--- config.mk ---
export PLATFORM = asap7
export DESIGN_NAME = ko_overlay_ctrl
export DESIGN_NICKNAME = d
export VERILOG_FILES = /design/src/rtl/ko_overlay_ctrl.sv
export SDC_FILE = /design/constraint.sdc
export NUM_CORES = 1
export LEC_CHECK = 0
export ABC_AREA = 1
export BUFFER_PORTS_ARGS = -buffer_cell BUFx4_ASAP7_75t_R
export CORE_ASPECT_RATIO = 0.8
export CORE_MARGIN = 0.5
export CORE_UTILIZATION = 54
export CORNER = BC
export DETAILED_ROUTE_END_ITERATION = 10
export PLACE_DENSITY_LB_ADDON = 0.15
export SYNTH_ARGS = -nofsm -noshare
export SYNTH_HDL_FRONTEND = slang
export SYNTH_SLANG_ARGS = --single-unit
--- constraint.sdc ---
# times in ps, capacitances in fF
create_clock -name clk -period 235 [get_ports clk]
set_input_delay 47 -clock clk [delete_from_list [all_inputs] [get_ports clk]]
set_output_delay 47 -clock clk [all_outputs]
set_load 5 [all_outputs]
--- src/rtl/ko_overlay_ctrl.sv ---
// KO banner sequencer and compositor: flash/hold/done timing, dimmed-background overlay, registered OLED pixel.
// Optional macro KO_SHAKE_EN adds a +/-1 column jitter on the text ROM index during FLASH.
module ko_overlay_ctrl #(
  parameter int unsigned FLASH_FRAMES = 60,
  parameter int unsigned BLINK_FRAMES = 8,
  parameter int unsigned HOLD_FRAMES  = 90,
  parameter logic [15:0] TEXT_TINT    = 16'hF800,
  parameter int unsigned CNT_W        = 8
) (
  input  logic        clk,
  input  logic        reset,
  input  logic        frame_begin,
  input  logic        ko_trigger,
  input  logic        round_ack,
  input  logic [12:0] pixel_index,
  input  logic [15:0] bg_colour,
  input  logic [15:0] text_colour,
  output logic [12:0] text_pixel_index,
  output logic [15:0] oled_colour,
  output logic        overlay_active,
  output logic        round_over
);

  typedef enum logic [1:0] {IDLE, FLASH, HOLD, DONE} state_t;

  localparam logic [CNT_W-1:0] FLASH_LAST = CNT_W'(FLASH_FRAMES - 1);
  localparam logic [CNT_W-1:0] BLINK_LAST = CNT_W'(BLINK_FRAMES - 1);
  localparam logic [CNT_W-1:0] HOLD_LAST  = CNT_W'(HOLD_FRAMES - 1);

  state_t           state, state_nxt;
  logic [CNT_W-1:0] frame_cnt, frame_cnt_nxt;
  logic [CNT_W-1:0] blink_cnt, blink_cnt_nxt;
  logic             phase, phase_nxt;
  logic [15:0]      colour_nxt;
  logic             active_nxt, round_over_nxt;

  // Outputs are registered from next-state values so a transition edge
  // already shows the new look on the pixel latched at that same edge.
  always_ff @(posedge clk) begin
    if (reset) begin
      state          <= IDLE;
      frame_cnt      <= '0;
      blink_cnt      <= '0;
      phase          <= 1'b1;
      oled_colour    <= 16'h0000;
      overlay_active <= 1'b0;
      round_over     <= 1'b0;
    end else begin
      state          <= state_nxt;
      frame_cnt      <= frame_cnt_nxt;
      blink_cnt      <= blink_cnt_nxt;
      phase          <= phase_nxt;
      oled_colour    <= colour_nxt;
      overlay_active <= active_nxt;
      round_over     <= round_over_nxt;
    end
  end

  always_comb begin
    state_nxt     = state;
    frame_cnt_nxt = frame_cnt;
    blink_cnt_nxt = blink_cnt;
    phase_nxt     = phase;
    case (state)
      IDLE: if (ko_trigger) begin
        state_nxt     = FLASH;
        frame_cnt_nxt = '0;
        blink_cnt_nxt = '0;
        phase_nxt     = 1'b1;
      end
      FLASH: if (frame_begin) begin
        if (frame_cnt == FLASH_LAST) begin
          state_nxt     = HOLD;
          frame_cnt_nxt = '0;
          blink_cnt_nxt = '0;
          phase_nxt     = 1'b1;
        end else begin
          frame_cnt_nxt = frame_cnt + 1'b1;
          if (blink_cnt == BLINK_LAST) begin
            phase_nxt     = ~phase;
            blink_cnt_nxt = '0;
          end else begin
            blink_cnt_nxt = blink_cnt + 1'b1;
          end
        end
      end
      HOLD: if (frame_begin) begin
        if (frame_cnt == HOLD_LAST) begin
          state_nxt     = DONE;
          frame_cnt_nxt = '0;
        end else begin
          frame_cnt_nxt = frame_cnt + 1'b1;
        end
      end
      DONE: if (round_ack) begin
        state_nxt     = IDLE;
        frame_cnt_nxt = '0;
        blink_cnt_nxt = '0;
        phase_nxt     = 1'b1;
      end
      default: state_nxt = IDLE;
    endcase
  end

  always_comb begin
    round_over_nxt = (state == HOLD) && (state_nxt == DONE);
    active_nxt     = (state_nxt != IDLE);
    if (state_nxt == IDLE)
      colour_nxt = bg_colour;
    else if (phase_nxt && (text_colour != 16'h0000))
      colour_nxt = TEXT_TINT;
    else
      colour_nxt = {1'b0, bg_colour[15:12], 1'b0, bg_colour[10:6], 1'b0, bg_colour[4:1]};
  end

`ifdef KO_SHAKE_EN
  logic       shake_neg;
  logic [6:0] col;

  // Offset starts at +1 on entry to FLASH and flips every frame.
  always_ff @(posedge clk) begin
    if (reset)
      shake_neg <= 1'b0;
    else if (state == IDLE && ko_trigger)
      shake_neg <= 1'b0;
    else if (state == FLASH && frame_begin)
      shake_neg <= ~shake_neg;
  end

  assign col = 7'(pixel_index % 13'd96);

  always_comb begin
    text_pixel_index = pixel_index;
    if (state == FLASH) begin
      if (!shake_neg && col != 7'd95)
        text_pixel_index = pixel_index + 13'd1;
      else if (shake_neg && col != 7'd0)
        text_pixel_index = pixel_index - 13'd1;
    end
  end
`else
  assign text_pixel_index = pixel_index;
`endif

endmodule

After elaboration in Yosys (flattened, before gate mapping)
Index checks and enable logic that the tools add are counted.
{"block": "totals", "ff_bits": 37, "latch_bits": 0, "ram_bits": 0, "romBits": 0, "input_bits": 50, "out_inout_bits": 31, "word_cells": 56, "mem_count": 0}
{"block": "classes", "addsub": 2, "n_mul": 0, "div": 0, "magnitude_cmp": 0, "eq_ne": 11, "shifts": 0, "mux": 26, "bitwise": 1, "n_reduce_logical": 9}
{"op": "2-to-1 mux 8 bit", "n": 9}
{"op": "2-to-1 mux 16 bit", "n": 2}
{"op": "case mux 8 bit (4 select lines)", "n": 1}
{"op": "case mux 8 bit (3 select lines)", "n": 1}
{"op": "adder 8 x 1 -> 8 bit, second input constant", "n": 2}
{"op": "nonzero test 16 bit", "n": 1}
{"op": "2-to-1 mux 2 bit", "n": 6}
{"op": "== test 8 x 3 -> 1 bit, second input constant", "n": 1}
{"op": "== test 8 x 6 -> 1 bit, second input constant", "n": 1}
{"op": "== test 8 x 7 -> 1 bit, second input constant", "n": 1}
{"op": "!= test 2 bit, second input constant", "n": 4}
{"op": "case mux 2 bit (4 select lines)", "n": 1}
{"op": "AND reduction 4 bit", "n": 2}
{"op": "== test 2 bit, second input constant", "n": 3}
{"op": "2-to-1 mux 1 bit", "n": 5}
{"op": "zero test 2 bit", "n": 2}
{"op": "case mux 1 bit (3 select lines)", "n": 1}
{"op": "nonzero test 3 bit", "n": 1}
{"op": "== test 2 x 1 -> 1 bit, second input constant", "n": 1}
{"op": "logical AND 1 bit", "n": 2}
{"op": "nonzero test 2 bit", "n": 1}
{"op": "NOT 1 bit", "n": 1}

Logic depth before layout (Yosys ltp)
Gate-level depths: netlist (run 1).
{"block": "logic_depth", "word_depth": 8, "ltp_mapped": 12, "depth_no_buf": 10}

Worst setup path before layout (run 1)
Ideal clock, no wire load.
{"block": "synth_timing", "kind": "reg2reg", "startpoint": "reg state[0]", "endpoint": "reg oled_colour[0]", "setup_time_ps": 15.4, "arrival_ps": 189.5, "required_ps": 219.6, "path_slack_ps": 30.1, "path_stages_with_launch": 10, "path_buffers": 1, "period_less_slack_ps": 204.9, "cell_sequence": "DFFHQNx1 -> NOR2x2 -> NAND2x2 -> NAND2x1 -> AOI21x1 -> INVx2 -> AOI21x1 -> BUFx6f -> NAND2x1 -> NAND2x2"}
{"block": "synth_between", "elab_chain_len": 5, "elab_cells_between_ends": 16, "cone_classes": "3 x eq/ne; 10 x mux; 3 x reduce/logical"}
{"item": "start, declared", "line_no": "30", "source": "state_t state, state_nxt;"}
{"item": "start signal, assigned", "line_no": "49", "source": "state <= state_nxt;"}
{"item": "2-to-1 mux 2 bit, or another cell as far along", "line_no": "88", "source": "if (frame_cnt == HOLD_LAST) begin"}
{"item": "2-to-1 mux 2 bit, or another cell as far along", "line_no": "87", "source": "HOLD: if (frame_begin) begin"}
{"item": "case mux 2 bit (4 select lines) / logical AND 1 bit (equally long branches)", "line_no": "64, 110"}
{"item": "zero test 2 bit / 2-to-1 mux 16 bit (equally long branches)", "line_no": "108, 110"}
{"item": "2-to-1 mux 16 bit *", "line_no": "108", "source": "if (state_nxt == IDLE)"}
{"item": "end signal, assigned", "line_no": "53", "source": "oled_colour <= colour_nxt;"}
{"item": "end, declared", "line_no": "19", "source": "output logic [15:0] oled_colour,"}
Mark *: on every way between the ends. The rest lies on a longest branch, timed or not.
A chain may end at the register's enable or synchronous reset.

Worst setup path after layout (run 1)
{"block": "layout_timing", "startpoint": "reg state[0]", "endpoint": "reg oled_colour[5]"}
The elaborated chain is that of the path after synthesis.

==> results of run 1 <==
[sequential cells by signal, summed over array words and instances, names as in the netlist]
register	flops
blink_cnt	8
frame_cnt	8
oled_colour	16
overlay_active	1
phase	1
round_over	1
state	2
[path summary, 6_finish.rpt]
path	slack, ps	startpoint	to	depth (start not counted)
max	18	state[0]	oled_colour[5]	10
max reg2reg	18	state[0]	oled_colour[5]	10
min reg2reg	42	blink_cnt[7]	blink_cnt[7]	1
min	25	reset	frame_cnt[7]	2
[layer usage]
metal	vias up	part of all wire	global-route usage
M7	-	0	0
M6	0	0	0
M5	0	0.048	0.03994
M4	74	0.074	0.02825
M3	111	0.45	0.1730
M2	1275	0.42	0.2183
M1	1081	-	-
[power breakdown]
part           internal (mW)  switching (mW)  leakage [nW]  total (mW)
sequential             0.247         0.00595          5.98       0.253
combinational         0.0631          0.0842          19.9       0.147
clock                 0.0916          0.0839         0.718       0.176
total                  0.402           0.174          26.6       0.576
[layout make-up]
| type | instances | area [um2] | share of cell area |
|---|---|---|---|
| clock buffer | 8 | 0.9040 | 0.02064 |
| inverter | 64 | 2.945 | 0.06724 |
| multi-input combinational | 200 | 21.26 | 0.4854 |
| sequential | 37 | 10.79 | 0.2463 |
| tap | 54 | 1.575 | 0.03595 |
| timing repair buffer | 62 | 6.328 | 0.1445 |
[placed cells by master, fill, tap and decap left out]
cell type             instances
AOI221x1_ASAP7_75t_R          2
NAND2x2_ASAP7_75t_R          10
NAND3x1_ASAP7_75t_R          13
NOR3x1_ASAP7_75t_R            2
OA21x2_ASAP7_75t_R            2
BUFx6f_ASAP7_75t_R            2
INVx2_ASAP7_75t_R             6
NOR2x2_ASAP7_75t_R            6
INVx1_ASAP7_75t_R            56
AND3x1_ASAP7_75t_R           13
INVx3_ASAP7_75t_R             2
AOI21x1_ASAP7_75t_R          21
BUFx3_ASAP7_75t_R             6
OAI21x1_ASAP7_75t_R          20
AND4x1_ASAP7_75t_R            1
AND2x2_ASAP7_75t_R            9
NOR2x1_ASAP7_75t_R           30
BUFx12_ASAP7_75t_R            2
BUFx4_ASAP7_75t_R            54
AO21x1_ASAP7_75t_R           10
OR4x1_ASAP7_75t_R             6
AOI211x1_ASAP7_75t_R          2
NAND2x1_ASAP7_75t_R          50
OR2x2_ASAP7_75t_R             3
DFFHQNx1_ASAP7_75t_R         37
BUFx2_ASAP7_75t_R             6
[critical path, cell delays in order, from the launching register on]
cell and delay, ps:
DFFHQNx1_ASAP7_75t_R 66, NOR2x2_ASAP7_75t_R 23, NAND2x1_ASAP7_75t_R 17, NAND2x1_ASAP7_75t_R 13, NOR2x1_ASAP7_75t_R 10, NAND2x1_ASAP7_75t_R 9
OAI21x1_ASAP7_75t_R 13, AOI21x1_ASAP7_75t_R 11, BUFx3_ASAP7_75t_R 23, NAND2x1_ASAP7_75t_R 13, NAND2x2_ASAP7_75t_R 8
[kinds of logic after synthesis]
kind of cell    count (synthesis)
simple gates                  143
compound gates                 57
buf+inv                        84
flops                          37
[stage by stage]
step	cell area (um2)	util	hold WS [ps]
final	43.80	0.6545	24.80
after CTS	43.80	0.6545	23.79
after detailed placement	42.89	0.6410	40.71
after global placement	42.89	0.6410	40.72
after global routing	43.80	0.6545	23.01
after floorplan	36.83	-	39.26
==> flow_metrics.env, run 1 <==
export IMPL_status="complete, no violations"
export IMPL_p_leak_nw=26.63
export IMPL_core_um2=66.92
export IMPL_nNetsFinal=420
export IMPL_ioPinCount=81
export IMPL_cts_sinks=37
export IMPL_fp_dieArea_um2=85.81
export IMPL_drt_iter0_markers=20
export IMPL_drtAntennaViolNets=0
export IMPL_critPathKind="flip-flop to flip-flop"
export IMPL_synthesis_yosys_warnings=1
export IMPL_ys_types=24
export IMPL_route_final_wire_length_um=584
export IMPL_syn_area_per_cell_um2=0.1147
export IMPL_die_width_um=10.23
export IMPL_cts_tree="built"
export IMPL_synth_seq_cells=37
export IMPL_via_count_of_the_first_global_routing_pass=2545
export IMPL_m4_wirelength_um=43
export IMPL_pre_cts_slack_ps=16.28
export IMPL_yosys_top_cells_count="INVx1_ASAP7_75t_R (56), NAND2x1_ASAP7_75t_R (50), DFFHQNx1_ASAP7_75t_R (37)"
export IMPL_power_mw=0.5763
export IMPL_cts_root_to_sink_buffers=2
export IMPL_synth_fp_nets=371
export IMPL_vias=2541
export IMPL_synth_cell_area_um2=36.83
export IMPL_async_flop_share=0
export IMPL_wl_m2_um=247
export IMPL_power_per_cell_area_mw_per_mm2=13160
export IMPL_htreeDepth=2
export IMPL_yosys_area_share_adder=0
export IMPL_rsz0062_at_grt="no"
export IMPL_root_cell_of_the_clock_tree="BUFx2_ASAP7_75t_R"
export IMPL_synth_ff_type="DFFHQNx1_ASAP7_75t_R"
export IMPL_cp_arrival_ps=249
export IMPL_max_cap_violations=0
export IMPL_synth_top_cell_area_share=0.2930
export IMPL_insertedDiodeCount=0
export IMPL_quantity_of_i_o_buffers_inserted_on_ports=54
export IMPL_worst_ep_required_time_ps=267
export IMPL_layout_drive_gt1_share=0.2911
export IMPL_drtPass1Iterations=4
export IMPL_slew_headroom=0.7617
export IMPL_share_of_synthesized_area_occupied_by_flip_flops_and_latches=0.2930
export IMPL_grt_use_total=0.09391
export IMPL_clock_network_latency_to_the_later_pin_of_the_worst_skew_pair_ps=39
export IMPL_power_ir_vdd_worst_mv=3.032
export IMPL_critPathMaxFanout=10
export IMPL_largest_family_of_logic_cells_by_synthesized_area="simple AND/OR/NAND/NOR gates"
export IMPL_synth_simple_area_share=0.3975
export IMPL_timing_critical_path_from_type="flip-flop"
export IMPL_dp_hpwl_um=472.5
export IMPL_min_period_ps=217.3
export IMPL_cells_resized_by_post_cts_repair=0
export IMPL_fin_worst_skew_ps=2.782
export IMPL_globalRouteOverflowTotal=0
export IMPL_holdCritPathClass="input port to flip-flop"
export IMPL_dp_cells=417
export IMPL_wl_per_cell_um=1.374
export IMPL_clock_fmax_mhz=4603
export IMPL_synth_xor_area_frac=0
export IMPL_stdcell_count=425
export IMPL_cts_made_buffers=5
export IMPL_hold_viol=0
export IMPL_yosys_cell_count_top_type="INVx1_ASAP7_75t_R"
export IMPL_grt_first_pass_wirelength_mm=1.016
export IMPL_m3_wirelength_um=264
export IMPL_grt_max_degree=18
export IMPL_synth_compound_area_share=0.1797
export IMPL_setup_worst_path_end_class="flip-flop"
export IMPL_areaGrowthSynthToFinish_pct=18.92
export IMPL_filler_cell_count=374
export IMPL_final_setup_tns_ps=0
export IMPL_synth_top_cell_by_area="DFFHQNx1_ASAP7_75t_R"
export IMPL_slew_viol_final=0
export IMPL_vias_per_cell=5.979
export IMPL_setup_viol=0
export IMPL_worst_slew_pin_tran_ps=76.25
export IMPL_final_period_utilization=0.9245
export IMPL_route_detailed_drc=0
export IMPL_starting_density_of_the_core=0.5503
export IMPL_postLayoutSetupSlackWorst_ps=17.74
export IMPL_core_rowCount=27
export IMPL_ctsHoldBuffers=0
export IMPL_post_cts_setup_buffers=0
export IMPL_routabilityCongestion=0.5475
export IMPL_clkSlewWorstSetupHoldPaths_ps=26
export IMPL_die_h_um=8.386
export IMPL_synth_cells=321
export IMPL_largest_cells_by_area_after_synthesis="DFFHQNx1_ASAP7_75t_R (29%), NAND2x1_ASAP7_75t_R (12%), NOR2x1_ASAP7_75t_R (7.1%), AOI21x1_ASAP7_75t_R (6.7%), INVx1_ASAP7_75t_R (6.7%)"
(Power assumes the default switching activity.)
==> run 2: changes to the inputs <==
Settings changed: REMOVE_ABC_BUFFERS set to 1.
==> run 2 against run 1 <==
Critical path depth did not move. Core utilization fell by 0.22 points. Clock skew rose by 0.54 ps. Clock power barely moved. Sequential power barely moved. Flip-flop and latch count did not move. Global-route usage barely moved. Worst hold slack improved by 0.15 ps. Setup slack got worse by 0.63 ps. Wire length rose by 6.2%. Critical path type unchanged. Largest cell class unchanged.
==> flow_metrics.env, run 2 (synthesis results as in run 1) <==
export IMPL_status="complete, no violations"
export IMPL_power_mw=0.5732
export IMPL_core_um2=66.92
export IMPL_final_cell_mix="INVx1_ASAP7_75t_R (56), BUFx4_ASAP7_75t_R (54), NAND2x1_ASAP7_75t_R (50)"
export IMPL_final_period_utilization=0.9272
export IMPL_filler_cell_count=364
export IMPL_r2r_start="state[0]"
export IMPL_die_h_um=8.386
export IMPL_worstRegToRegCells=10
export IMPL_grt_max_degree=24
export IMPL_hold_ws_ps=24.95
export IMPL_grt_first_pass_wirelength_mm=1.019
export IMPL_largest_register_ff_count=16
export IMPL_cells_resized_by_post_cts_repair=0
export IMPL_clock_network_latency_to_the_later_pin_of_the_worst_skew_pair_ps=39
export IMPL_critPathKind="flip-flop to flip-flop"
export IMPL_dp_cells=416
export IMPL_grt_busiest_layer="M2"
export IMPL_regToRegSetupSlack_ps=17
export IMPL_grt_util_m2=0.2175
export IMPL_dp_hpwl_um=501.6
export IMPL_setup_viol=0
export IMPL_setup_worst_path_end_class="flip-flop"
export IMPL_starting_density_of_the_core=0.5503
export IMPL_rsz0062_at_grt="no"
export IMPL_crit_slowest_cell="DFFHQNx1_ASAP7_75t_R"
export IMPL_holdCritPathClass="input port to flip-flop"
export IMPL_timing_hold_worst_path_depth=2
export IMPL_die_width_um=10.23
export IMPL_worst_ep_required_time_ps=266
export IMPL_cts_root_to_sink_buffers=2
export IMPL_rr_endpoint="oled_colour[2]"
export IMPL_m4_wirelength_um=57
export IMPL_max_cap_violations=0
export IMPL_global_route_usage_m3=0.1703
export IMPL_min_from="reset"
export IMPL_ioPinCount=81
export IMPL_wl_m2_um=242
export IMPL_hold_path_end="frame_cnt[7]"
export IMPL_route_final_wire_length_um=620
export IMPL_worst_slew_pin_tran_ps=90.28
export IMPL_cts_sinks=37
export IMPL_ctsHoldBuffers=0
export IMPL_fin_worst_skew_ps=3.321
export IMPL_critPathMostFrequentCell="NAND2x1_ASAP7_75t_R"
export IMPL_cp_arrival_ps=249
export IMPL_globalRouteOverflowTotal=0
export IMPL_final_setup_tns_ps=0
export IMPL_grt_use_total=0.09439
export IMPL_p_leak_nw=26.50
export IMPL_hold_viol=0
export IMPL_wl_per_cell_um=1.462
export IMPL_fp_dieArea_um2=85.81
export IMPL_nNetsFinal=419
export IMPL_vias=2565
export IMPL_path_delay_family="simple AND/OR/NAND/NOR gates"
export IMPL_critPathMaxFanout=10
export IMPL_m4_usage=0.03361
export IMPL_slew_viol_final=0
export IMPL_drt_iter0_markers=31
export IMPL_detailed_place_area_um2=42.75
export IMPL_drtPass1Iterations=3
export IMPL_power_per_cell_area_mw_per_mm2=13130
export IMPL_path_buf_inv=1
export IMPL_min_period_ps=217.9
export IMPL_routabilityCongestion=0.5420
export IMPL_most_common_cell_after_layout_fill_and_taps_aside="INVx1_ASAP7_75t_R"
export IMPL_areaGrowthSynthToFinish_pct=18.53
export IMPL_cts_tree="built"
export IMPL_quantity_of_i_o_buffers_inserted_on_ports=54
export IMPL_insertedDiodeCount=0
export IMPL_htreeDepth=2
export IMPL_top_regs="oled_colour: 16 flops, blink_cnt: 8 flops, frame_cnt: 8 flops"
export IMPL_power_ir_vdd_worst_mv=3.711
export IMPL_vias_per_cell=6.050
export IMPL_post_cts_setup_buffers=0
export IMPL_drtAntennaViolNets=0
export IMPL_clock_fmax_mhz=4589
export IMPL_cts_made_buffers=5
export IMPL_core_rowCount=27
export IMPL_root_cell_of_the_clock_tree="BUFx2_ASAP7_75t_R"
export IMPL_cp_max_stage_delay_ps=65
export IMPL_route_detailed_drc=0
export IMPL_clkSlewWorstSetupHoldPaths_ps=26
export IMPL_timing_critical_path_from_type="flip-flop"
export IMPL_cp_cell_sequence="NOR2x2 > NAND2x1 > NAND2x1 > NOR2x1 > NAND2x1 > OAI21x1 > AOI21x1 > BUFx3 > NAND2x1 > NAND2x2"
export IMPL_layout_drive_gt1_share=0.2892
export IMPL_stdcell_count=424
export IMPL_register_with_the_most_flip_flops="oled_colour"
export IMPL_finished_layout_cell_area_um2=43.65
export IMPL_via_count_of_the_first_global_routing_pass=2485
export IMPL_slew_headroom=0.7179
export IMPL_m3_wirelength_um=277
[run 2: cell count changes in the layout (fill, tap and decap cells not counted)]
cell                previous run  this run
BUFx6f_ASAP7_75t_R             2         1
[run 2: per-stage QoR]
step / util / setup WS [ps]
after floorplan: - / 5.480
after global placement: 0.6388 / 20.92
after detailed placement: 0.6388 / 18.83
after CTS: 0.6523 / 19.27
after global routing: 0.6523 / 11.78
final: 0.6523 / 17.11
[run 2: power by group]
group          switching [mW]  total, mW  leakage, nW  internal, mW
Sequential            0.00599      0.253         5.98         0.247
Clock                  0.0820      0.174        0.718        0.0915
Combinational          0.0842      0.146         19.8        0.0620
Total                   0.172      0.573         26.5         0.401
[run 2: cell type report]
type                    count  area (um2)  share of cell area
clock buffers               8      0.9040             0.02071
inverters                  64       2.945             0.06747
multi-input cells         200       21.26              0.4870
flip-flops and latches     37       10.79              0.2472
well taps                  54       1.575             0.03607
repair buffers             61       6.182              0.1416
[run 2: worst max-delay path by stage]
stage / startpoint / end / depth (start not counted)
CTS: state[0] / oled_colour[2] / 10
floorplan: state[1] / oled_colour[10] / 7
global placement: frame_begin / oled_colour[1] / 11
detailed placement: state[0] / oled_colour[2] / 10
global route: state[0] / frame_cnt[1] / 9
finish: state[0] / oled_colour[2] / 10
[run 2: worst register-to-register path: cells and delay by family, from the launching register on]
| kind | cells | stage delay (ps) |
|---|---|---|
| buf+inv | 1 | 24 |
| compound gates | 2 | 25 |
| simple gates | 7 | 97 |
| flops | 1 | 65 |
[run 2: per-layer routing]
layer | up-vias | part of all wire
M7 | - | 0
M6 | 0 | 0.015
M5 | 14 | 0.053
M4 | 56 | 0.092
M3 | 126 | 0.45
M2 | 1290 | 0.39
M1 | 1079 | -
==> run 3: changes to the inputs <==
Settings changed: PLACE_DENSITY set to 0.88, PLACE_DENSITY_LB_ADDON 0.15 to not set.
==> run 3 against run 2 <==
Flip-flop and latch count did not move. Count of clock-buffer cells in the layout fell by 2. Die area did not move. Setup slack got worse by 2.0 ps. Register-to-register slack got worse by 2 ps. Critical path depth did not move. Clock power fell by 14%. Largest power group unchanged. Highest routed layer unchanged.
==> flow_metrics.env, run 3 (synthesis results as in run 1) <==
export IMPL_status="complete, no violations"
export IMPL_max_cap_violations=0
export IMPL_final_setup_tns_ps=0
export IMPL_worst_ep_required_time_ps=267
export IMPL_die_width_um=10.23
export IMPL_core_um2=66.92
export IMPL_postLayoutSetupSlackWorst_ps=15.15
export IMPL_cp_max_stage_delay_ps=66
export IMPL_rsz0062_at_grt="no"
export IMPL_clkSlewWorstSetupHoldPaths_ps=27
export IMPL_critPathMaxFanout=11
export IMPL_worst_slew_pin_tran_ps=80.69
export IMPL_min_period_ps=219.9
export IMPL_hold_viol=0
export IMPL_ctsHoldBuffers=0
export IMPL_cts_root_to_sink_buffers=2
export IMPL_power_per_cell_area_mw_per_mm2=12630
export IMPL_insertedDiodeCount=0
export IMPL_power_internal_mw=0.3725
export IMPL_routabilityCongestion=0.5580
export IMPL_slew_viol_final=0
export IMPL_register_with_the_most_flip_flops="oled_colour"
export IMPL_fp_dieArea_um2=85.81
export IMPL_cp_arrival_ps=251
export IMPL_grt_first_pass_wirelength_mm=1.052
export IMPL_p_switching_mw=0.1777
export IMPL_die_h_um=8.386
export IMPL_final_period_utilization=0.9355
export IMPL_finished_layout_cell_area_um2=43.58
export IMPL_clock_fmax_mhz=4549
export IMPL_nNetsFinal=420
export IMPL_grt_use_total=0.09742
export IMPL_root_cell_of_the_clock_tree="BUFx2_ASAP7_75t_R"
export IMPL_critPathKind="flip-flop to flip-flop"
export IMPL_detailed_place_area_um2=42.84
export IMPL_drt_iter0_markers=19
export IMPL_p_leak_nw=26.40
export IMPL_clkPwrFrac=0.272
export IMPL_drtAntennaViolNets=0
export IMPL_stdcell_count=425
export IMPL_cts_sinks=37
export IMPL_slew_headroom=0.7478
export IMPL_post_cts_setup_buffers=0
export IMPL_largest_register_ff_count=16
export IMPL_filler_cell_count=349
export IMPL_pre_cts_slack_ps=14.80
export IMPL_grt_max_degree=20
export IMPL_setup_viol=0
export IMPL_route_final_wire_length_um=629
export IMPL_dp_cells=417
export IMPL_starting_density_of_the_core=0.5503
export IMPL_areaGrowthSynthToFinish_pct=18.33
export IMPL_crit_slowest_cell="DFFHQNx1_ASAP7_75t_R"
export IMPL_via_count_of_the_first_global_routing_pass=2544
export IMPL_setup_worst_path_end_class="flip-flop"
export IMPL_cells_resized_by_post_cts_repair=0
export IMPL_path_buf_inv=2
export IMPL_holdCritPathClass="input port to flip-flop"
export IMPL_drtPass1Iterations=3
export IMPL_most_common_cell_after_layout_fill_and_taps_aside="INVx1_ASAP7_75t_R"
export IMPL_path_delay_family="simple AND/OR/NAND/NOR gates"
export IMPL_part_of_the_power_in_combinational_logic=0.267
export IMPL_sw_frac_of_total=0.3229
export IMPL_dp_hpwl_um=518.9
export IMPL_timing_critical_path_from_type="flip-flop"
export IMPL_vias_per_cell=6.073
export IMPL_wl_per_cell_um=1.480
export IMPL_ioPinCount=81
export IMPL_cts_made_buffers=5
export IMPL_vias=2581
export IMPL_clock_network_latency_to_the_later_pin_of_the_worst_skew_pair_ps=40
export IMPL_quantity_of_i_o_buffers_inserted_on_ports=54
export IMPL_htreeDepth=2
export IMPL_final_cell_mix="INVx1_ASAP7_75t_R (56), BUFx4_ASAP7_75t_R (54), NAND2x1_ASAP7_75t_R (50)"
export IMPL_top_regs="oled_colour: 16 flops, blink_cnt: 8 flops, frame_cnt: 8 flops"
export IMPL_pwr_share_seq=0.461
export IMPL_globalRouteOverflowTotal=0
export IMPL_route_detailed_drc=0
export IMPL_layout_drive_gt1_share=0.2911
export IMPL_power_ir_vdd_worst_mv=3.829
export IMPL_core_rowCount=27
export IMPL_cp_cell_sequence="INVx3 > NOR2x2 > NAND2x2 > NAND2x1 > NOR2x2 > NAND2x1 > AOI21x1 > BUFx3 > NAND3x1 > NAND2x2"
export IMPL_cts_tree="built"
export IMPL_fin_worst_skew_ps=3.597
[run 3: cell count changes in the layout (fill, tap and decap cells not counted)]
cell / change
INVx3_ASAP7_75t_R: +2
BUFx2_ASAP7_75t_R: -1
BUFx12_ASAP7_75t_R: -1
BUFx3_ASAP7_75t_R: +1
[run 3: stage by stage]
stage | util | hold WS, ps | power, mW
floorplan | - | 38.94 | 0.3572
finish | 0.6512 | 24.29 | 0.5502
global route | 0.6512 | 22.83 | 0.5655
detailed placement | 0.6401 | 40.73 | 0.4102
global placement | 0.6401 | 40.33 | 0.4086
CTS | 0.6512 | 24.24 | 0.5526
[run 3: worst reg2reg max path, stage delays in order (launching register included)]
cell and delay (ps):
DFFHQNx1_ASAP7_75t_R 66, INVx3_ASAP7_75t_R 16, NOR2x2_ASAP7_75t_R 15, NAND2x2_ASAP7_75t_R 16, NAND2x1_ASAP7_75t_R 12, NOR2x2_ASAP7_75t_R 10
NAND2x1_ASAP7_75t_R 8, AOI21x1_ASAP7_75t_R 9, BUFx3_ASAP7_75t_R 26, NAND3x1_ASAP7_75t_R 22, NAND2x2_ASAP7_75t_R 12
[run 3: final timing paths]
kind | from | endpoint | slack (ps) | cells after the start
setup / recovery | state[1] | oled_colour[6] | 15 | 10
setup reg to reg | state[1] | oled_colour[6] | 15 | 10
hold reg to reg | blink_cnt[7] | blink_cnt[7] | 41 | 1
hold / removal | reset | frame_cnt[2] | 24 | 2
[run 3: layout make-up]
type / count / area [um2] / share of cell area
multi-input cells: 200 / 21.26 / 0.4878
well taps: 54 / 1.575 / 0.03613
repair buffers: 62 / 6.269 / 0.1439
inverters: 64 / 2.945 / 0.06758
flip-flops and latches: 37 / 10.79 / 0.2476
clock buffers: 6 / 0.5978 / 0.01372
clock inverters: 2 / 0.1458 / 0.003346
[run 3: power by group through the flow]
stage                     Clock, mW  Combinational, mW  Sequential, mW
after floorplan                   0             0.0949           0.262
after global placement            0              0.146           0.263
after detailed placement          0              0.147           0.263
after CTS                     0.151              0.148           0.254
after global routing          0.158              0.153           0.254
final                         0.150              0.147           0.254
[run 3: per-layer routing]
metal / GRT usage / vias up / wire length [um]
M7: 0 / - / 0
M6: 0.01750 / 0 / 10
M5: 0.03584 / 18 / 35
M4: 0.02971 / 60 / 54
M3: 0.1964 / 135 / 303
M2: 0.2014 / 1287 / 226
M1: - / 1081 / -
